### src/rtl/demux_capture8.sv
// demux_capture8: reassembles one frame from the eight outputs of an upstream
// 1:8 demux, and hands the frame to a consumer through a valid/ready output.
//
// Ports:
//   clk         rising-edge clock for all state
//   rst         synchronous active-high reset
//   y[7:0]      demultiplexed data from the upstream demux
//   e_in        upstream demux enable (one channel written this cycle)
//   s_in[2:0]   upstream demux channel select
//   out_ready   consumer accepts out_data when out_valid is also 1
//   clr_err     synchronous clear of the sticky error flags
//   out_data    last completed frame (bit k = channel k)
//   out_valid   out_data holds an unconsumed frame
//   fill_mask   channels already captured in the frame being collected
//   frame_cnt   frames accepted by the consumer, wraps at 256
//   err_ovf     sticky: completed frame dropped, output still occupied
//   err_dup     sticky: a channel was written twice within one frame
//   err_glitch  sticky: y had a bit set outside the selected channel
module demux_capture8 (
    input  logic       clk,
    input  logic       rst,
    input  logic [7:0] y,
    input  logic       e_in,
    input  logic [2:0] s_in,
    input  logic       out_ready,
    input  logic       clr_err,
    output logic [7:0] out_data,
    output logic       out_valid,
    output logic [7:0] fill_mask,
    output logic [7:0] frame_cnt,
    output logic       err_ovf,
    output logic       err_dup,
    output logic       err_glitch
);

    typedef enum logic {
        COLLECT = 1'b0,
        HOLD    = 1'b1
    } state_t;

    state_t     state_q;
    logic [7:0] shadow_q;
    logic [7:0] fill_q;
    logic [7:0] data_q;
    logic [7:0] cnt_q;
    logic       valid_q;
    logic       ovf_q;
    logic       dup_q;
    logic       glitch_q;

    logic [7:0] onehot;
    logic [7:0] shadow_d;
    logic [7:0] fill_d;
    logic       complete;
    logic       dup_ev;
    logic       glitch_ev;
    logic       ovf_ev;

    // Capture path. shadow_d already carries this edge's bit, so a frame
    // that completes on this edge is loaded from shadow_d, not shadow_q.
    always_comb begin
        onehot    = 8'd1 << s_in;
        shadow_d  = shadow_q;
        fill_d    = fill_q;
        complete  = 1'b0;
        dup_ev    = 1'b0;
        glitch_ev = 1'b0;
        if (e_in) begin
            shadow_d  = (shadow_q & ~onehot) | (y & onehot);
            dup_ev    = |(fill_q & onehot);
            glitch_ev = |(y & ~onehot);
            complete  = ((fill_q | onehot) == 8'hFF);
            fill_d    = complete ? 8'h00 : (fill_q | onehot);
        end
        ovf_ev = complete && (state_q == HOLD) && !out_ready;
    end

    always_ff @(posedge clk) begin
        if (rst) begin
            state_q  <= COLLECT;
            shadow_q <= 8'h00;
            fill_q   <= 8'h00;
            data_q   <= 8'h00;
            cnt_q    <= 8'h00;
            valid_q  <= 1'b0;
            ovf_q    <= 1'b0;
            dup_q    <= 1'b0;
            glitch_q <= 1'b0;
        end else begin
            shadow_q <= shadow_d;
            fill_q   <= fill_d;
            // A new error event wins over a simultaneous clear.
            ovf_q    <= (ovf_q & ~clr_err) | ovf_ev;
            dup_q    <= (dup_q & ~clr_err) | dup_ev;
            glitch_q <= (glitch_q & ~clr_err) | glitch_ev;
            unique case (state_q)
                COLLECT: begin
                    if (complete) begin
                        data_q  <= shadow_d;
                        valid_q <= 1'b1;
                        state_q <= HOLD;
                    end
                end
                HOLD: begin
                    // Without out_ready a completing frame is dropped
                    // (flagged through ovf_ev above).
                    if (out_ready) begin
                        cnt_q <= cnt_q + 8'd1;
                        if (complete) begin
                            data_q <= shadow_d;
                        end else begin
                            valid_q <= 1'b0;
                            state_q <= COLLECT;
                        end
                    end
                end
            endcase
        end
    end

    assign out_data   = data_q;
    assign out_valid  = valid_q;
    assign fill_mask  = fill_q;
    assign frame_cnt  = cnt_q;
    assign err_ovf    = ovf_q;
    assign err_dup    = dup_q;
    assign err_glitch = glitch_q;

endmodule

### config.mk
export PLATFORM = ihp-sg13g2
export DESIGN_NAME = demux_capture8
export DESIGN_NICKNAME = d
export VERILOG_FILES = /design/src/rtl/demux_capture8.sv
export SDC_FILE = /design/constraint.sdc
export NUM_CORES = 1
export LEC_CHECK = 0
export CORE_MARGIN = 35
export CORE_UTILIZATION = 43
export CTS_CLUSTER_SIZE = 7
export DETAILED_ROUTE_END_ITERATION = 10
export DONT_BUFFER_PORTS = 1
export HOLD_SLACK_MARGIN = 0.15
export PLACE_DENSITY = 0.7
export SYNTH_ARGS = -nofsm -noshare
export SYNTH_HDL_FRONTEND = slang
export SYNTH_SLANG_ARGS = --single-unit
### constraint.sdc
create_clock -name clk -period 3.1 [get_ports clk]
set_input_delay 0.155 -clock clk [delete_from_list [all_inputs] [get_ports clk]]
set_output_delay 0.155 -clock clk [all_outputs]
set_load 0.005 [all_outputs]
# Word level (Yosys, flattened, before mapping)
# Cells that the tools add are included.
# W data, S select, Z words.
# totals
ff_bits,37
input_bits,16
out_inout_bits,28
word_cells,52
# op_classes
add_sub_neg,1
eq_ne,4
n_shift,1
mux,15
n_bitwise,15
n_reduce_logical,7
# op_table
op,n
$and A8 B8 Y8,4
$mux W8,4
$or A8 B8 Y8,2
$pmux W8 S2,1
$reduce_or A8 Y1,2
$add A8 B1 Y8 const B,1
$eq A8 B8 Y1 const B,1
$mux W1,8
$not A8 Y8,1
$shl A1 B3 Y8 const A,1
$ne A2 B2 Y1 const B,3
$pmux W1 S2,2
$and A1 B1 Y1,3
$or A1 B1 Y1,3
$reduce_and A3 Y1,1
$logic_and A1 B1 Y1,2
$not A1 Y1,2
$reduce_and A2 Y1,1
$logic_not A1 Y1,1

# Longest topological paths before layout
# Gate-level depths: netlist (run 1).
# depth
ltp_word,8
depth_mapped,7

# Worst setup path before layout (run 1)
# No wires, ideal clock.
# synth_path
kind,flip-flop to flip-flop
start,"register fill_q[4], in the netlist fill_mask[4]"
end,"register data_q[2], in the netlist out_data[2]"
arrival_ns,1.012
slack_ns,1.969
stages_incl_launch_ff,7
path_buffers,1
path_cell_list,dfrbpq_1 -> nor2b_2 -> o21ai_1 -> a221oi_1 -> nand3_1 -> buf_4 -> mux2_1
# synth_via
elab_chain_len,6
# synth_rtl
element,line,rtl
"start, declared",43,logic [7:0] fill_q;
"start signal, assigned",91,fill_q <= fill_d;
$or A8 B8 Y8 *,72,complete = ((fill_q | onehot) == 8'hFF);
$eq A8 B8 Y1 *,72,
$mux W1 *,68,if (e_in) begin
$mux W8 *,-,
$mux W8,-,
$pmux W8 S2 *,-,
"end signal, assigned",99,data_q <= shadow_d;
"end signal, assigned",110,data_q <= shadow_d;
"end, declared",44,logic [7:0] data_q;
# Mark *: on every way between the ends. The rest lies on a longest branch, timed or not. The select of a mux whose other input is x is not followed.
# A chain may end at the register's enable or synchronous reset.

# Final worst setup path (run 1)
# Same ends and word-level chain as after synthesis.

==> results.txt, run 1 <==
----------------------------------------------------
[Status]
  Outcome ... finished, final reports clean

[Die]
  Top-level I/O count ... 44
  # Taps ... 0
  Full die area ... 25,900 um2
  Vertical extent of the die ... 161 um
  Placeable Area ... 7890 um2
  Initial Util ... 45.0%
  Overall die width ... 161 um
  Row cnt ... 23

[Cells and area]
  Filler Cells Inserted ... 456
  Final Instance Area ... 4070 um2
  Share of post-route cells with drive strength above 1 ... 5.36%
  Antenna diodes ... 0
  Final std cells w/o fill ... 261
  Area added between synthesis and finish ... 14.7%
  Core Util, Final ... 51.6%
  Net count, final ... 276

[Power]
  Flop pwr share ... 71.2%
  P per Cell Area ... 227 nW/um2
  IR drop worst, VDD ... 0.00114 V
  Net switching fraction of the power ... 14.8%
  Power Internal ... 786 uW
  P_sw ... 136 uW
  Part of the total power dissipated in combinational logic ... 5.1%
  Clock network fraction of total power ... 23.7%
  Total Power Consumption ... 923 uW
  Leakage power summed over all cells ... 253 nW

[Synth]
  Post-synth top area cell ... dfrbpq_1
  Main area contributors after synthesis ... dfrbpq_1, mux2_1, nor2_1, o21ai_1, nor2b_1
  Number of register bits inferred by synthesis ... 37
  Gate count of the mapped netlist ... 203
  Warnings, synthesis ... 1
  Post-synthesis instance area ... 3550 um2
  Unique masters post-synth ... 28
  Sequential-to-total area share from yosys stat ... 51.1%
  Mean post-synth cell area ... 17.5 um2
  Portion of synthesized cell area occupied by the leading cell type ... 51.1%

[Routing]
  Via count ... 1,475
  Pre-Repair DR Iteration Count ... 4
  Sum of routed wire segments on Metal2 ... 3540 um
  Metal3 WL post-DR ... 3710 um
  Wire length per cell after detailed routing ... 28.5 um
  Antenna violation net count after detailed routing ... 0
  Routed Wire Length ... 7440 um
  Vias per cell ... 5.65
  Remaining DRCs ... 0
  First-iteration detailed-routing DRC count ... 64
  Sum of Metal4 wire segment lengths after detailed routing ... 176 um

[Placed design]
  Post-detail-place hpwl ... 5600 um
  Worst setup slack after placement ... 1400 ps
  Placer Congestion ... 0.496
  Number of buffers added on ports ... 0
  Cell Area, Placed ... 3670 um2
  Inst Count DP ... 231

[Timing]
  Pins over their fanout limit ... 0
  Max Freq ... 573 MHz
  Setup TNS ... 0 ps
  Unrepaired setup endpoints after global routing ... no
  Fraction of the cycle the final worst path needs ... 56.3%
  Post-route minimum period ... 1740 ps
  Worst hold slack ... 182 ps
  Actual slew at the worst max-slew pin ... 506 ps
  Number of slew-limit violations in the final report ... 0
  Headroom to the max-slew limit ... 79.8%
  Final setup margin ... 1360 ps
  Number of hold-slack violations in the final timing report ... 0
  Skew final ... 6.22 ps
  Count of endpoints failing setup in the final report ... 0

[Flow run]
  Max Cap Viol ... 0

[Global route]
  First-pass GRT wire length ... 10,700 um
  Global-route usage over all layers ... 3.87%
  Vias in the first global route ... 1,408
  Initial antenna violation count ... 0
  Largest net degree at the start of global routing ... 29
  Gr ovfl total ... 0

[Clock tree]
  Maximum root-to-sink buffer count ... 2
  Number of cells upsized or downsized after cts ... 0
  Latest clock arrival within the worst-skew pair ... 230 ps
  Inserted Clock Buffers ... 9
  Buffer type at the clock tree root ... buf_4
  Clock tree from TritonCTS ... done
  CTS H-tree lvls ... 3
  Clock sinks ... 37
  Clock Pin Slew Worst Setup and Hold Paths ... 40 ps

[Min path]
  Hold WC Path Type ... in2reg

[Setup path]
  Worst EP arrival ... 1850 ps
  Req. time, crit path ... 3200 ps
  Critical path endpoint category ... register
  Type of the setup path with the least slack ... reg2reg
  CP max FO ... 8
  Worst setup SP type ... register

----------------------------------------------------
[per-layer routing]
layer   global-route usage (%)  part of all wire, %
Metal5                       0                 0.21
Metal4                       0                  2.4
Metal3                    6.65                   50
Metal2                    9.04                   48
[worst paths after layout]
path / endpoint / cells after the start / startpoint / slack (ps)
max reg2reg: out_data[2] / 5 / fill_mask[4] / 1360
min: out_data[0] / 3 / y[0] / 180
min reg2reg: shadow_q[2] / 2 / shadow_q[2] / 320
max: out_data[2] / 5 / fill_mask[4] / 1360
[worst max-delay path, cell delays in order, from the launching register on]
cell and delay (ps):
dfrbpq_1 250, nor2b_2 140, o21ai_1 70, a221oi_1 380, nand3_1 560, mux2_1 230
[what timing repair did]
item                      4_1_cts  5_1_grt
setup buffers                   0        0
hold buffers                   12        1
hold endpoints to repair       30        1
[state kept, by name (all words and copies together) (netlist names)]
register and count:
out_data 8, frame_cnt 8, shadow_q 8, state_q 1, err_ovf 1, err_glitch 1, err_dup 1, out_valid 1
fill_mask 8
[logic make-up (layout without fill, tap and decap cells)]
| group | Yosys count | count (layout) | synth area share, % |
|---|---|---|---|
| AND/OR/NAND/NOR | 91 | 91 | 22.0 |
| multiplexers | 15 | 15 | 8.80 |
| AO/OA/AOI/OAI | 32 | 32 | 9.00 |
| flip-flops | 37 | 37 | 51.1 |
| XOR/XNOR | 8 | 8 | 3.27 |
| buffers and inverters | 19 | 41 | 5.58 |
| other | 1 | 37 | 0.205 |
[power by group through the flow]
stage	Sequential [mW]	Combinational (mW)	Clock, mW
finish	0.657	0.0468	0.219
CTS	0.658	0.0439	0.226
global placement	0.665	0.0304	0
detailed placement	0.666	0.0306	0
floorplan	0.663	0.0374	0
global route	0.657	0.0524	0.243
[final cells by class]
class                      instances  area (um2)  share of cell area [%]
multi-input combinational        146        1530                    37.6
clock inverter                     3        16.3                   0.401
inverter                          10        54.4                    1.34
sequential                        37        1810                    44.6
timing repair buffer              19         256                    6.29
tie                               37         269                    6.60
clock buffer                       9         131                    3.21
[cell usage after synthesis]
library cell and n:
dfrbpq_1 37, nor2_1 20, nand2_1 18, o21ai_1 16, nor2b_1 15, mux2_1 13, inv_1 10, and2_1 9
a21oi_1 8, nand2b_1 7, buf_1 5, nand3_1 5, nor3_1 5, a221oi_1 4, a22oi_1 4, xnor2_1 4
xor2_1 4, nor2b_2 3, or2_1 3, buf_8 2, mux4_1 2, nand4_1 2, nor2_2 2, and3_1 1
buf_16 1, buf_4 1, nand3b_1 1, tiehi 1
[layout by cell type, fill, tap and decap left out, types with 2 or more instances in the layout]
cell type      count
a21oi_1            8
a221oi_1           4
a22oi_1            4
and2_1             9
buf_1              6
buf_4              9
dfrbpq_1          37
dlygate4sd3_1     13
inv_1             13
mux2_1            13
mux4_1             2
nand2_1           18
nand2b_1           7
nand3_1            5
nand4_1            2
nor2_1            20
nor2_2             2
nor2b_1           15
nor2b_2            3
nor3_1             5
o21ai_1           16
or2_1              3
tiehi             37
xnor2_1            4
xor2_1             4
(Power assumes the default switching activity.)
==> run 2: changes to the inputs <==
PLACE_DENSITY = 0.72   (was 0.7)
clock period = 1.6 ns   (was 3.1 ns; I/O delays follow)
==> run 2 against run 1 <==
Net effect: clock skew is 2.4 ps lower; worst setup slack worse by 1300 ps; first-iteration DRC count is 6.3% higher; die area is the same; utilization is 1.2 points higher; wire length is 0.90% higher; sequential cell count stayed put; final cell count increased by 2.7%.
==> results.txt, run 2 (synthesis results as in run 1) <==
----------------------------------------------------
[Timing]
  Setup TNS ... 0 ps (unchanged)
  Skew final ... 3.86 ps (-2.36 ps)
  Unrepaired setup endpoints after global routing ... no
  Fraction of the cycle the final worst path needs ... 93.7%
  Worst hold slack ... 156 ps (-26.0 ps)
  Post-route minimum period ... 1500 ps
  Number of slew-limit violations in the final report ... 0 (unchanged)
  Headroom to the max-slew limit ... 90.0% (+10 points)
  Max Freq ... 667 MHz
  Actual slew at the worst max-slew pin ... 252 ps (-255 ps)
  Pins over their fanout limit ... 0 (unchanged)
  Number of hold-slack violations in the final timing report ... 0 (unchanged)
  Count of endpoints failing setup in the final report ... 0 (unchanged)

[Routing]
  Sum of routed wire segments on Metal2 ... 3790 um (+7.3%)
  First-iteration detailed-routing DRC count ... 68 (+6.3%)
  Routed Wire Length ... 7510 um (+0.90%)
  Vias per cell ... 5.51 (-2.4%)
  Pre-Repair DR Iteration Count ... 4 (unchanged)
  Via count ... 1,478 (+0.20%)
  Remaining DRCs ... 0 (unchanged)
  Antenna violation net count after detailed routing ... 0 (unchanged)
  Wire length per cell after detailed routing ... 28.0 um (-1.7%)
  Metal3 WL post-DR ... 3510 um (-5.6%)
  Highest metal layer with signal wires ... Metal4
  Sum of Metal4 wire segment lengths after detailed routing ... 212 um (+20%)

[Clock tree]
  Cts-stage hold buffer count ... 18 (+6)
  Clock Pin Slew Worst Setup and Hold Paths ... 40 ps (about the same)
  Latest clock arrival within the worst-skew pair ... 220 ps (about the same)
  Clock sinks ... 37 (unchanged)
  Number of cells upsized or downsized after cts ... 0 (unchanged)
  CTS H-tree lvls ... 3 (unchanged)
  Buffer type at the clock tree root ... buf_4
  Inserted Clock Buffers ... 9 (unchanged)
  Maximum root-to-sink buffer count ... 2 (unchanged)
  Clock tree from TritonCTS ... done
  Post CTS Setup Buffer Count ... 0 (unchanged)

[Setup path]
  CP max FO ... 11 (+3)
  R2r worst-path depth ... 7 (+2)
  Worst setup SP type ... primary input
  Critical path endpoint category ... register
  Capture instance of the worst register-to-register path ... state_q
  Worst EP arrival ... 1610 ps (-240 ps)
  Flop2flop setup slack ... 100 ps (-1250 ps)
  Beginning of the worst register-to-register path ... fill_mask[4]
  Req. time, crit path ... 1710 ps (-1490 ps)
  Type of the setup path with the least slack ... in2reg

[Global route]
  Global-route usage over all layers ... 3.98% (+0.11 points)
  Initial antenna violation count ... 0 (unchanged)
  First-pass GRT wire length ... 10,900 um (+2.0%)
  Largest net degree at the start of global routing ... 29 (unchanged)
  Gr ovfl total ... 0 (unchanged)
  Vias in the first global route ... 1,507 (+7.0%)

[Cells and area]
  Area added between synthesis and finish ... 17.4%
  Filler Cells Inserted ... 464 (+1.8%)
  Antenna diodes ... 0 (unchanged)
  Top library cells by usage in the layout, fill and taps aside ... dfrbpq_1, tiehi, nor2_1
  Share of post-route cells with drive strength above 1 ... 5.22% (-0.14 points)
  Core Util, Final ... 52.8% (+1.2 points)
  Final std cells w/o fill ... 268 (+2.7%)
  Net count, final ... 283 (+2.5%)

[Placed design]
  Post-detail-place hpwl ... 5550 um (-0.75%)
  Inst Count DP ... 233 (+0.87%)
  Number of buffers added on ports ... 0 (unchanged)
  Placer Congestion ... 0.499 (+0.61%)

[Die]
  Full die area ... 25,900 um2 (unchanged)
  Initial Util ... 45.0% (unchanged)
  Top-level I/O count ... 44 (unchanged)
  Placeable Area ... 7890 um2 (unchanged)
  Row cnt ... 23 (unchanged)
  Overall die width ... 161 um (unchanged)
  # Taps ... 0 (unchanged)
  Vertical extent of the die ... 161 um (unchanged)

[Power]
  IR drop worst, VDD ... 0.00355 V (+210%)
  P_sw ... 256 uW (+88%)
  Part of the total power dissipated in combinational logic ... 5.5% (+0.4 points)
  Flop pwr share ... 71.4% (+0.2 points)
  Net switching fraction of the power ... 14.4% (-0.40 points)
  Leakage power summed over all cells ... 248 nW (-1.9%)
  Clock network fraction of total power ... 23.0% (-0.7 points)
  P per Cell Area ... 429 nW/um2 (+89%)
  Power Internal ... 1.53 mW (+94%)

[Min path]
  Hold WC Path Type ... in2reg
  Hold path startpoint ... s_in[2]
  Cell count of the worst hold path ... 4 (+1)
  Endpoint, Worst Hold ... fill_mask[1]

[Status]
  Outcome ... finished, final reports clean

[Flow run]
  Max Cap Viol ... 0 (unchanged)

----------------------------------------------------
==> run 2: per-layer routing <==
layer | global-route usage, % | up-vias
Metal1 | - | 807
Metal2 | 9.37 | 641
Metal3 | 6.56 | 30
Metal4 | 0.288 | 0
Metal5 | 0 | -
==> run 2: critical path, cell delays in order <==
cell and delay, ps:
dlygate4sd3_1 420, nor2_2 100, a22oi_1 80, a221oi_1 200
buf_1 160, nand2_1 90, a21oi_1 90, dlygate4sd3_1 390
==> run 2: final cells by class <==
cell class | instances | area [um2] | area share (%)
Clock buffer | 9 | 131 | 3.14
Sequential cell | 37 | 1810 | 43.5
Tie cell | 37 | 269 | 6.45
Multi-Input combinational cell | 146 | 1530 | 36.7
Timing Repair Buffer | 26 | 352 | 8.45
Inverter | 10 | 54.4 | 1.31
Clock inverter | 3 | 16.3 | 0.392
==> run 2: worst max-delay path by stage <==
stage,startpoint,end,slack [ps],cells after the start
after detailed placement,fill_mask[5],out_data[4],330,6
after floorplan,fill_mask[4],out_data[2],470,6
after CTS,fill_mask[4],state_q,100,7
final,s_in[0],state_q,100,8
after global routing,fill_mask[4],state_q,20,7
after global placement,fill_mask[4],out_data[1],330,6
==> run 2: power by group through the flow <==
stage | Sequential, mW | Combinational [mW] | Clock [mW]
2_1_floorplan | 1.28 | 0.0724 | 0
3_3_place_gp | 1.29 | 0.0589 | 0
3_5_place_dp | 1.29 | 0.0598 | 0
4_1_cts | 1.27 | 0.0941 | 0.430
5_1_grt | 1.27 | 0.108 | 0.462
6_report | 1.27 | 0.0988 | 0.411
==> run 2: through the flow <==
stage / setup WS [ps] / total power [mW] / area, um2
6_report: 102 / 1.78 / 4160
3_5_place_dp: 331 / 1.35 / 3690
2_1_floorplan: 469 / 1.36 / 3810
3_3_place_gp: 332 / 1.35 / 3690
5_1_grt: 18.9 / 1.85 / 4160
4_1_cts: 102 / 1.80 / 4130
==> run 3: changes to the inputs <==
--- a/config.mk
+++ b/config.mk
@@ -9,2 +9,3 @@
 export CORE_UTILIZATION = 43
+export CTS_BUF_LIST = sg13g2_buf_16
 export CTS_CLUSTER_SIZE = 7
@@ -14,2 +15,3 @@
 export PLACE_DENSITY = 0.72
+export SKIP_LAST_GASP = 1
 export SYNTH_ARGS = -nofsm -noshare
--- a/constraint.sdc
+++ b/constraint.sdc
@@ -3,2 +3,2 @@
 set_output_delay 0.08 -clock clk [all_outputs]
-set_load 0.005 [all_outputs]
+set_load 0.1 [all_outputs]
==> run 3 against run 2 <==
Net effect: via count increased by 9.0%; power up 43%; largest power group unchanged; sequential power about the same; clock power rose to 2.8 times the previous value; hold slack gained 41 ps.
==> results.txt, run 3 (synthesis results as in run 1) <==
----------------------------------------------------
[Cells and area]
  Area added between synthesis and finish ... 28.6%
  Top library cells by usage in the layout, fill and taps aside ... dfrbpq_1, tiehi, buf_1
  Antenna diodes ... 0 (unchanged)
  Net count, final ... 306 (+8.1%)
  Share of post-route cells with drive strength above 1 ... 4.81% (-0.41 points)
  Combined area of the multi-input logic cells ... 1530 um2 (unchanged)
  Filler Cells Inserted ... 430 (-7.3%)
  Register area ... 1810 um2 (unchanged)

[Timing]
  Final setup margin ... 318 ps (+217 ps)
  Pins over their fanout limit ... 0 (unchanged)
  Unrepaired setup endpoints after global routing ... no
  Post-route minimum period ... 1280 ps (-217 ps)
  Worst hold slack ... 197 ps (+40.8 ps)
  Actual slew at the worst max-slew pin ... 470 ps (+218 ps)
  Count of endpoints failing setup in the final report ... 0 (unchanged)
  Setup TNS ... 0 ps (unchanged)
  Number of slew-limit violations in the final report ... 0 (unchanged)
  Number of hold-slack violations in the final timing report ... 0 (unchanged)
  Max Freq ... 780 MHz (+17%)
  Headroom to the max-slew limit ... 81.3% (-8.7 points)
  Fraction of the cycle the final worst path needs ... 80.1% (-14 points)
  Skew final ... 3.01 ps (-0.856 ps)

[Global route]
  First-pass GRT wire length ... 11,400 um (+4.9%)
  Global-route usage over all layers ... 4.09% (+0.12 points)
  Gr ovfl total ... 0 (unchanged)
  Initial antenna violation count ... 0 (unchanged)
  Largest net degree at the start of global routing ... 29 (unchanged)
  Vias in the first global route ... 1,657 (+10%)

[Routing]
  Routed Wire Length ... 7890 um (+5.1%)
  Pre-Repair DR Iteration Count ... 4 (unchanged)
  First-iteration detailed-routing DRC count ... 78 (+15%)
  Vias per cell ... 5.54 (+0.38%)
  Wire length per cell after detailed routing ... 27.1 um (-3.2%)
  Via count ... 1,611 (+9.0%)
  Sum of routed wire segments on Metal2 ... 4230 um (+11%)
  Remaining DRCs ... 0 (unchanged)
  Sum of Metal4 wire segment lengths after detailed routing ... 139 um (-34%)
  Antenna violation net count after detailed routing ... 0 (unchanged)
  Metal3 WL post-DR ... 3530 um (+0.60%)

[Die]
  Initial Util ... 45.0% (unchanged)
  Top-level I/O count ... 44 (unchanged)
  Overall die width ... 161 um (unchanged)
  # Taps ... 0 (unchanged)
  Vertical extent of the die ... 161 um (unchanged)
  Row cnt ... 23 (unchanged)
  Placeable Area ... 7890 um2 (unchanged)
  Full die area ... 25,900 um2 (unchanged)

[Setup path]
  Req. time, crit path ... 1640 ps (-70 ps)
  CP max FO ... 8 (-3)
  Critical path endpoint category ... register
  Worst setup SP type ... register
  Type of the setup path with the least slack ... reg2reg
  Worst EP arrival ... 1320 ps (-290 ps)

[Clock tree]
  Number of cells upsized or downsized after cts ... 0 (unchanged)
  Clock tree from TritonCTS ... done
  Latest clock arrival within the worst-skew pair ... 160 ps (-60 ps)
  Maximum root-to-sink buffer count ... 2 (unchanged)
  Clock Pin Slew Worst Setup and Hold Paths ... 20 ps (-20 ps)
  Buffer type at the clock tree root ... buf_16
  Inserted Clock Buffers ... 9 (unchanged)
  Post CTS Setup Buffer Count ... 0 (unchanged)
  CTS H-tree lvls ... 3 (unchanged)
  Cts-stage hold buffer count ... 13 (-5)
  Clock sinks ... 37 (unchanged)

[Power]
  Total Power Consumption ... 2.54 mW (+43%)
  P per Cell Area ... 558 nW/um2 (+30%)
  Leakage power summed over all cells ... 234 nW (-5.6%)
  IR drop worst, VDD ... 0.00522 V (+47%)

[Placed design]
  Placer Congestion ... 0.495 (-0.82%)
  Number of buffers added on ports ... 0 (unchanged)
  Post-detail-place hpwl ... 5770 um (+3.8%)
  Worst setup slack after placement ... 337 ps (+6.43 ps)

[Status]
  Outcome ... finished, final reports clean

[Flow run]
  Max Cap Viol ... 0 (unchanged)

[Min path]
  Hold WC Path Type ... in2reg

----------------------------------------------------
[run 3: worst paths after layout]
| kind | to | cells past startpoint | slack, ps | from |
|---|---|---|---|---|
| hold reg to reg | err_glitch | 2 | 310 | err_glitch |
| setup reg to reg | out_data[6] | 6 | 320 | fill_mask[3] |
| setup / recovery | out_data[6] | 6 | 320 | fill_mask[3] |
| hold / removal | err_glitch | 3 | 200 | s_in[0] |
[run 3: layer usage]
metal | vias up | global-route usage, % | part of all wire (%)
Metal1 | 851 | - | -
Metal2 | 735 | 10.1 | 54
Metal3 | 25 | 6.61 | 45
Metal4 | 0 | 0 | 1.8
Metal5 | - | 0 | 0
[run 3: layout make-up]
class,count,area share [%]
sequential,37,39.7
multi-input combinational,146,33.5
timing repair buffer,49,10.4
clock buffer,9,8.95
tie,37,5.88
inverter,10,1.19
clock inverter,3,0.358
[run 3: through the flow]
step / std cells / utilization (%) / instance area (um2)
after global placement: 261 / 49.3 / 3890
after floorplan: 239 / - / 3810
after global routing: 291 / 57.9 / 4560
after detailed placement: 261 / 49.3 / 3890
final: 291 / 57.9 / 4560
after CTS: 286 / 57.4 / 4530
[run 3: worst max-delay path: stages (launching register included)]
cell	delay, ps
dfrbpq_1	230
nor2b_1	130
a22oi_1	70
a22oi_1	220
nand3_1	120
buf_1	210
mux2_1	190
[run 3: report_power, final]
| group | total (mW) | internal, mW | switching, mW |
|---|---|---|---|
| Combinational | 0.129 | 0.0499 | 0.0791 |
| Sequential | 1.28 | 1.27 | 0.00680 |
| Clock | 1.14 | 0.821 | 0.316 |
| Total | 2.54 | 2.14 | 0.402 |
